## src/rtl/ram_arbiter.sv

```systemverilog
// rtl/ram_arbiter.sv - round-robin two-master arbiter with burst cap for a single-port RAM
module ram_arbiter #(
    parameter int AW        = 16,
    parameter int DW        = 8,
    parameter int MAX_BURST = 4
) (
    input  logic          clk_i,
    input  logic          rst_i,
    input  logic          m0_req_i,
    input  logic          m0_we_i,
    input  logic [AW-1:0] m0_addr_i,
    input  logic [DW-1:0] m0_data_i,
    output logic          m0_gnt_o,
    output logic          m0_rvalid_o,
    output logic [DW-1:0] m0_rdata_o,
    input  logic          m1_req_i,
    input  logic          m1_we_i,
    input  logic [AW-1:0] m1_addr_i,
    input  logic [DW-1:0] m1_data_i,
    output logic          m1_gnt_o,
    output logic          m1_rvalid_o,
    output logic [DW-1:0] m1_rdata_o,
    output logic [AW-1:0] ram_addr_o,
    output logic [DW-1:0] ram_data_o,
    output logic          ram_we_o,
    input  logic [DW-1:0] ram_data_i
);

    localparam int CW = $clog2(MAX_BURST) + 1;
    localparam logic [CW-1:0] CAP = CW'(MAX_BURST - 1);

    typedef enum logic [1:0] {IDLE, OWN0, OWN1} state_t;

    state_t        state_q, state_d;
    logic          last_owner_q, last_owner_d;
    logic [CW-1:0] burst_cnt_q, burst_cnt_d;
    logic [1:0]    rvalid_q, rvalid_d;

    logic   cur_owner;
    logic   own_req;
    logic   oth_req;
    state_t oth_state;

    assign cur_owner = (state_q == OWN1);
    assign own_req   = cur_owner ? m1_req_i : m0_req_i;
    assign oth_req   = cur_owner ? m0_req_i : m1_req_i;
    assign oth_state = cur_owner ? OWN0 : OWN1;

    // Next owner: tie from idle goes to whoever did not own last; an owner
    // keeps the RAM until it stops requesting or hits the burst cap while the
    // other master is waiting.
    always_comb begin
        state_d      = state_q;
        last_owner_d = last_owner_q;
        burst_cnt_d  = burst_cnt_q;
        case (state_q)
            IDLE: begin
                burst_cnt_d = '0;
                if (m0_req_i && m1_req_i) begin
                    state_d = last_owner_q ? OWN0 : OWN1;
                end else if (m0_req_i) begin
                    state_d = OWN0;
                end else if (m1_req_i) begin
                    state_d = OWN1;
                end
            end
            OWN0, OWN1: begin
                if (own_req) begin
                    if (burst_cnt_q < CAP) begin
                        burst_cnt_d = burst_cnt_q + CW'(1);
                    end else begin
                        burst_cnt_d = '0;
                        if (oth_req) begin
                            state_d      = oth_state;
                            last_owner_d = cur_owner;
                        end
                    end
                end else begin
                    burst_cnt_d  = '0;
                    last_owner_d = cur_owner;
                    state_d      = oth_req ? oth_state : IDLE;
                end
            end
            default: begin
                state_d     = IDLE;
                burst_cnt_d = '0;
            end
        endcase
    end

    // RAM port is driven by the current owner; idle parks everything at zero.
    always_comb begin
        ram_addr_o = '0;
        ram_data_o = '0;
        case (state_q)
            OWN0: begin
                ram_addr_o = m0_addr_i;
                ram_data_o = m0_data_i;
            end
            OWN1: begin
                ram_addr_o = m1_addr_i;
                ram_data_o = m1_data_i;
            end
            default: begin
                ram_addr_o = '0;
                ram_data_o = '0;
            end
        endcase
    end

    assign m0_gnt_o = (state_q == OWN0) && m0_req_i;
    assign m1_gnt_o = (state_q == OWN1) && m1_req_i;
    assign ram_we_o = (m0_gnt_o && m0_we_i) || (m1_gnt_o && m1_we_i);

    assign rvalid_d    = {m1_gnt_o && !m1_we_i, m0_gnt_o && !m0_we_i};
    assign m0_rvalid_o = rvalid_q[0];
    assign m1_rvalid_o = rvalid_q[1];
    assign m0_rdata_o  = ram_data_i;
    assign m1_rdata_o  = ram_data_i;

    // State, ownership history, burst counter and read-return flags.
    always_ff @(posedge clk_i) begin
        if (!rst_i) begin
            state_q      <= IDLE;
            last_owner_q <= 1'b1;
            burst_cnt_q  <= '0;
            rvalid_q     <= '0;
        end else begin
            state_q      <= state_d;
            last_owner_q <= last_owner_d;
            burst_cnt_q  <= burst_cnt_d;
            rvalid_q     <= rvalid_d;
        end
    end

endmodule

```

## config.mk

```make
export PLATFORM = asap7
export DESIGN_NAME = ram_arbiter
export DESIGN_NICKNAME = d
export VERILOG_FILES = /design/src/rtl/ram_arbiter.sv
export SDC_FILE = /design/constraint.sdc
export NUM_CORES = 1
export LEC_CHECK = 0
export BUFFER_PORTS_ARGS = -buffer_cell BUFx2_ASAP7_75t_R
export CAP_MARGIN = 20
export CORE_ASPECT_RATIO = 2
export CORE_MARGIN = 2.5
export CORE_UTILIZATION = 36
export CORNER = TC
export DETAILED_ROUTE_END_ITERATION = 6
export GPL_ROUTABILITY_DRIVEN = 0
export PLACE_DENSITY = 0.82
export SLEW_MARGIN = 20
export SYNTH_ARGS = -nofsm -noshare
export SYNTH_HDL_FRONTEND = slang
export SYNTH_SLANG_ARGS = --single-unit
```

## constraint.sdc

```tcl
# times in ps, capacitances in fF
create_clock -name clk_i -period 280 [get_ports clk_i]
set_clock_uncertainty 5 [all_clocks]
set_input_delay 56 -clock clk_i [delete_from_list [all_inputs] [get_ports clk_i]]
set_output_delay 56 -clock clk_i [all_outputs]
set_load 2 [all_outputs]
```

==> reports/summary.json, run 1 <==
{
  "worst_setup_path_start_kind": {"value": "flip-flop"},
  "timing_hold_violations_final": {"value": 0},
  "largest_net_degree_at_the_start_of_global_routing": {"value": 28},
  "yosys.cell_count.top_type": {"value": "AO22x1"},
  "critPathMaxFanout": {"value": 13},
  "netlist_top_cells_count": {"value": "AO22x1 (27), BUFx2 (21), DFFHQNx1 (8)"},
  "final-max-slew-violation-count": {"value": 0},
  "power_density": {"value": 14100, "unit": "nW/µm²"},
  "cp_slowest_stage_delay": {"value": 76, "unit": "ps"},
  "crit_slowest_cell": {"value": "DFFHQNx2"},
  "cts.path.max_buffers": {"value": 2},
  "fin_crit": {"value": 276, "unit": "ps"},
  "first_pass_iters": {"value": 2},
  "worst-path-buf-inv": {"value": 2},
  "routed_wirelength": {"value": 563, "unit": "µm"},
  "detail-route-antenna-nets": {"value": 0},
  "routed-wl-m4": {"value": 89, "unit": "µm"},
  "netlist.top_cell.by_area": {"value": "AO22x1"},
  "synth.net_count": {"value": 164},
  "fp.coreArea": {"value": 31.3, "unit": "µm²"},
  "leakage": {"value": 16.5, "unit": "nW"},
  "ios": {"value": 107},
  "n_antenna_cell": {"value": 0},
  "die_height": {"value": 13.1, "unit": "µm"},
  "port_buffers": {"value": 82},
  "detail_routed_via_count_per_cell": {"value": 5.87},
  "start_util": {"value": 38.0, "unit": "%"},
  "fin_nets": {"value": 236},
  "cts.sinks": {"value": 8},
  "hold_slack": {"value": 32.2, "unit": "ps"},
  "power.total": {"value": 270, "unit": "µW"},
  "timing.setup.critical_path_class": {"value": "reg -> out"},
  "die-area": {"value": 119, "unit": "µm²"},
  "holdCritPathClass": {"value": "in -> reg"},
  "synth-warning-count": {"value": 1},
  "worstPathCellList": {"value": "INVx4, AND2x6, AO22x1, BUFx2"},
  "mappedNetlistArea": {"value": 11.9, "unit": "µm²"},
  "worst_r2r_path_depth": {"value": 5},
  "global_route.usage.total": {"value": 5.11, "unit": "%"},
  "worst_skew_pair.late_latency": {"value": 39, "unit": "ps"},
  "period_utilization": {"value": 98.4, "unit": "%"},
  "synth_top_area_share": {"value": 29.8, "unit": "%"},
  "chipWidth": {"value": 9.06, "unit": "µm"},
  "ys_top_cells_by_area": {"value": "AO22x1 (30%), DFFHQNx1 (20%), BUFx2 (13%)"},
  "fmax": {"value": 3630, "unit": "MHz"},
  "rsz0062_at_grt": {"value": "yes"},
  "area_growth_syn_to_layout": {"value": 60.9, "unit": "%"},
  "worstSetupEndpointType": {"value": "output port"},
  "clkSlewWorstSetupHoldPaths": {"value": 17, "unit": "ps"},
  "dr.first_iter.drc_count": {"value": 49},
  "h-tree-depth": {"value": 1},
  "m3_length": {"value": 239, "unit": "µm"},
  "global_route_wire_length_before_repair": {"value": 748, "unit": "µm"},
  "ys_dominant_reg_cell": {"value": "DFFHQNx1"},
  "max_cap_viol_count": {"value": 0},
  "drive_above_1_share": {"value": 66.3, "unit": "%"},
  "number_of_buffers_created_by_cts": {"value": 3},
  "worst-slew-pin-transition": {"value": 45.4, "unit": "ps"},
  "drt-m2-wl": {"value": 168, "unit": "µm"},
  "via_count": {"value": 1349},
  "dr_drc_count": {"value": 0},
  "post_cts_hold_buffers": {"value": 0},
  "syn-mean-instance-area": {"value": 0.116, "unit": "µm²"},
  "timing.critical_path.depth": {"value": 4},
  "min_delay_path_depth": {"value": 3},
  "run_status": {"value": "finished, final reports clean"},
  "clock-root-buffer": {"value": "BUFx2"},
  "critical_path_arrival": {"value": 215, "unit": "ps"},
  "rows": {"value": 29},
  "cp.required": {"value": 219, "unit": "ps"},
  "postSynth.asyncResetShare": {"value": 0, "unit": "%"},
  "report.final.setup_viol": {"value": 0},
  "synth_seq_cells": {"value": 8},
  "clock_tree_from_tritoncts": {"value": "done"},
  "critical_path.top_delay_family": {"value": "flip-flops"},
  "normalized_max_slew_margin": {"value": 85.8, "unit": "%"},
  "vdd_ir_drop_max": {"value": 4170, "unit": "µV"},
  "grt.overflow.total": {"value": 0},
  "fill_cells": {"value": 186},
  "synth.distinct_cells": {"value": 25},
  "hpwlAfterDp": {"value": 473, "unit": "µm"},
  "synth.yosys.seq_area_share": {"value": 19.6, "unit": "%"},
  "avgRoutedWirePerCell": {"value": 2.45, "unit": "µm"},
  "synthesis.instances": {"value": 102},
  "grt_pass1_vias": {"value": 1294}
}
-- routing by layer --
| layer | up-vias | GRT usage [%] | share of wire [%] |
|---|---|---|---|
| M4 | 49 | 3.43 | 16 |
| M1 | 507 | - | - |
| M5 | 5 | 4.42 | 12 |
| M7 | - | 0 | 0 |
| M2 | 674 | 8.47 | 30 |
| M3 | 114 | 9.00 | 42 |
| M6 | 0 | 0.108 | 0 |
-- through the flow --
| step | cell area (µm²) | utilization (%) | instances | TNS, ps | setup WS [ps] |
|---|---|---|---|---|---|
| 5_1_grt | 19.1 | 61.1 | 230 | -9.65 | -1.62 |
| 4_1_cts | 18.4 | 58.7 | 224 | 0 | 1.41 |
| 6_report | 19.1 | 61.1 | 230 | 0 | 4.39 |
| 3_3_place_gp | 17.8 | 56.9 | 220 | 0 | 33.3 |
| 2_1_floorplan | 11.9 | - | 102 | 0 | 41.5 |
| 3_5_place_dp | 17.8 | 56.9 | 220 | 0 | 30.3 |
-- repair_timing --
item,in CTS,in global routing
cloned,0,2
pin swaps,0,1
setup buffers,1,4
gates resized for setup,4,6
endpoints found under the setup margin,25,25
-- area by class of cell --
cell class	instances	area (µm²)	area share, %
Multi-Input combinational cell	62	7.71	40.4
Timing Repair Buffer	90	6.69	35.0
Sequential cell	8	2.35	12.3
Tap cell	58	1.69	8.85
Inverter	8	0.408	2.14
Clock buffer	3	0.219	1.14
Tie cell	1	0.0437	0.229
-- report_power, final --
part           leakage, nW  internal (mW)  switching, mW
Sequential            1.83         0.0439        0.00733
Combinational         14.5          0.104         0.0914
Clock                0.205         0.0110         0.0119
-- logic make-up (layout without fill, tap and decap cells) --
| group | Yosys count | after routing | synth area share [%] |
|---|---|---|---|
| AOI/OAI and AO/OA | 35 | 35 | 37.8 |
| buffers and inverters | 33 | 101 | 20.2 |
| and+or+nand+nor | 23 | 25 | 19.3 |
| DFF | 8 | 8 | 19.6 |
| xor gates and xnor gates | 2 | 2 | 2.70 |
| other | 1 | 1 | 0.368 |
-- registers in the layout (all words and copies together), names as in the netlist --
| name | flops |
|---|---|
| burst_cnt_q | 3 |
| rvalid_q | 2 |
| state_q | 2 |
| last_owner_q | 1 |
-- cells in the final DEF, fill, tap and decap left out, types with 2 or more instances in the layout --
master     n
BUFx2     84
AND2x4     2
AO22x1    25
OA21x2     3
BUFx3      9
OR2x2      2
OR4x1      2
AND2x6     2
AND3x1     5
AO22x2     2
OA211x2    3
OR3x1      3
INVx1      6
AND5x1     3
DFFHQNx1   7
-- path summary, 6_finish.rpt --
path	endpoint	slack, ps	startpoint
worst min register to register	burst_cnt_q[0]	59	burst_cnt_q[2]
worst max register to register	state_q[1]	50	state_q[0]
worst max-delay path	ram_addr_o[10]	4	state_q[1]
worst min-delay path	rvalid_q[1]	32	m1_we_i
-- worst min-delay path, delay by kind of cell --
kind / cells / cell delay (ps)
buffers and inverters: 2 / 20
and+or+nand+nor: 1 / 13
(Power assumes the default switching activity.)
==> inputs of run 2 (changes only) <==
HOLD_SLACK_MARGIN = 12.0   (was unset)
MAX_ROUTING_LAYER = M5   (was unset)
==> run 2 against run 1 <==
Net effect: cell area shrank 1.8%; maximum frequency grew 0.37%; sequential cell count is the same; sequential share of layout area grew 0.15 points; core utilization shrank 1.1 points; count of clock-buffer cells in the layout is the same; global-route usage grew 1.6 points; via count shrank 3.6%; worst setup slack gained 1.0 ps; critical path type unchanged; critical endpoint is now ram_we_o; largest cell class unchanged.
==> reports/summary.json, run 2 (synthesis results as in run 1) <==
{
  "run_status": {"value": "finished, final reports clean"},
  "final-max-slew-violation-count": {"value": 0},
  "cp_slowest_stage_delay": {"value": 65, "unit": "ps"},
  "area_growth_syn_to_layout": {"value": 57.9, "unit": "%"},
  "grt.overflow.total": {"value": 0},
  "power_density": {"value": 13900, "unit": "nW/µm²"},
  "fin_nets": {"value": 233},
  "cts.sinks": {"value": 8},
  "die-area": {"value": 119, "unit": "µm²"},
  "detail_routed_via_count_per_cell": {"value": 5.73},
  "timing.setup.critical_path_class": {"value": "reg -> out"},
  "n_antenna_cell": {"value": 0},
  "leakage": {"value": 15.9, "unit": "nW"},
  "drive_above_1_share": {"value": 63.9, "unit": "%"},
  "fin_crit": {"value": 275, "unit": "ps"},
  "largest_net_degree_at_the_start_of_global_routing": {"value": 28},
  "ios": {"value": 107},
  "avgRoutedWirePerCell": {"value": 2.38, "unit": "µm"},
  "worstPathCellList": {"value": "BUFx3, AND3x4, AO32x1, BUFx3"},
  "crit_slowest_cell": {"value": "DFFHQNx1"},
  "period_utilization": {"value": 98.1, "unit": "%"},
  "cp.required": {"value": 219, "unit": "ps"},
  "fill_cells": {"value": 191},
  "normalized_max_slew_margin": {"value": 83.7, "unit": "%"},
  "reg_top3": {"value": "burst_cnt_q x3, rvalid_q x2, state_q x2"},
  "fmax": {"value": 3640, "unit": "MHz"},
  "global_route_wire_length_before_repair": {"value": 749, "unit": "µm"},
  "report.final.setup_viol": {"value": 0},
  "design_area": {"value": 18.8, "unit": "µm²"},
  "number_of_buffers_created_by_cts": {"value": 3},
  "dr.first_iter.drc_count": {"value": 18},
  "port_buffers": {"value": 82},
  "vdd_ir_drop_max": {"value": 3640, "unit": "µV"},
  "global_route.usage.total": {"value": 6.68, "unit": "%"},
  "routed_wirelength": {"value": 540, "unit": "µm"},
  "critical_path.top_delay_family": {"value": "flip-flops"},
  "rows": {"value": 29},
  "largest_reg_flops": {"value": 3},
  "worstSetupEndpointType": {"value": "output port"},
  "die_height": {"value": 13.1, "unit": "µm"},
  "h-tree-depth": {"value": 1},
  "worst_skew_pair.late_latency": {"value": 39, "unit": "ps"},
  "chipWidth": {"value": 9.06, "unit": "µm"},
  "worst-slew-pin-transition": {"value": 52.1, "unit": "ps"},
  "fp.coreArea": {"value": 31.3, "unit": "µm²"},
  "hpwlAfterDp": {"value": 471, "unit": "µm"},
  "clock-root-buffer": {"value": "BUFx2"},
  "first_pass_iters": {"value": 2},
  "crit_path_frequent_cell": {"value": "BUFx3"},
  "register_name_with_the_most_flops": {"value": "burst_cnt_q"},
  "start_util": {"value": 38.0, "unit": "%"},
  "clkSlewWorstSetupHoldPaths": {"value": 18, "unit": "ps"},
  "cts.path.max_buffers": {"value": 2},
  "worst-path-buf-inv": {"value": 2},
  "final.setup.tns": {"value": 0, "unit": "ps"},
  "final_common_cell": {"value": "BUFx2"},
  "via_count": {"value": 1301},
  "detail-route-antenna-nets": {"value": 0},
  "critPathMaxFanout": {"value": 4},
  "holdCritPathClass": {"value": "in -> reg"},
  "timing_hold_violations_final": {"value": 0},
  "max_cap_viol_count": {"value": 0},
  "clock_tree_from_tritoncts": {"value": "done"},
  "post_placement_cell_area": {"value": 17.8, "unit": "µm²"},
  "worst_setup_path_start_kind": {"value": "flip-flop"},
  "most_frequent_cells_in_the_layout": {"value": "BUFx2 (83), AO22x1 (27), DFFHQNx1 (8), BUFx3 (8), INVx1 (6)"},
  "grt_pass1_vias": {"value": 1262},
  "critical_path_arrival": {"value": 214, "unit": "ps"},
  "dr_drc_count": {"value": 0}
}
run 2: tightest hold or removal path, delay by kind of cell:
kind,cells,cell delay [ps]
AND/OR/NAND/NOR,1,14
buffers and inverters,2,20
run 2: where the power goes:
part / switching [mW] / total [mW] / internal [mW]
clock network: 0.0118 / 0.0228 / 0.0110
logic: 0.0896 / 0.188 / 0.0982
registers: 0.00626 / 0.0497 / 0.0435
total: 0.108 / 0.260 / 0.153
run 2: timing repair:
action | 4_1_cts | 5_1_grt
endpoints found under the setup margin | 25 | 25
resized for setup | 3 | 5
cloned | 0 | 1
endpoints found under the hold margin | 0 | 0
pin swaps | 0 | 3
hold buffers | 0 | 0
setup buffers | 2 | 1
run 2: final timing paths:
check	from	to	slack [ps]	cells after the start
setup / recovery	state_q[0]	ram_we_o	5	4
hold / removal	m1_we_i	rvalid_q[1]	32	3
setup reg to reg	state_q[0]	state_q[1]	53	5
hold reg to reg	burst_cnt_q[2]	burst_cnt_q[0]	59	1
run 2: area by class of cell:
| cell class | count | area (µm²) | area share [%] |
|---|---|---|---|
| clock buffers | 3 | 0.219 | 1.17 |
| inverters | 8 | 0.408 | 2.18 |
| multi-input cells | 61 | 7.54 | 40.2 |
| flip-flops and latches | 8 | 2.33 | 12.4 |
| well taps | 58 | 1.69 | 9.01 |
| tie cells | 1 | 0.0437 | 0.233 |
| repair buffers | 88 | 6.53 | 34.8 |
run 2: per-stage QoR:
| stage | power (mW) | hold slack, ps | setup WS, ps | util [%] | cells |
|---|---|---|---|---|---|
| after floorplan | 0.171 | 55.5 | 41.5 | - | 102 |
| after global placement | 0.220 | 56.9 | 33.3 | 56.9 | 220 |
| after detailed placement | 0.223 | 59.3 | 29.3 | 56.9 | 220 |
| after CTS | 0.253 | 31.5 | -0.226 | 58.6 | 225 |
| after global routing | 0.271 | 30.8 | -0.605 | 60.0 | 227 |
| final | 0.260 | 31.9 | 5.41 | 60.0 | 227 |
run 2: layer usage:
layer	global-route usage [%]	share of wire [%]	wire, µm	vias to the layer above
M6	-	0	0	0
M3	9.99	44	240	108
M7	-	0	0	-
M2	8.90	32	174	641
M4	3.25	15	81	52
M1	-	-	-	500
M5	3.03	8.0	43	0
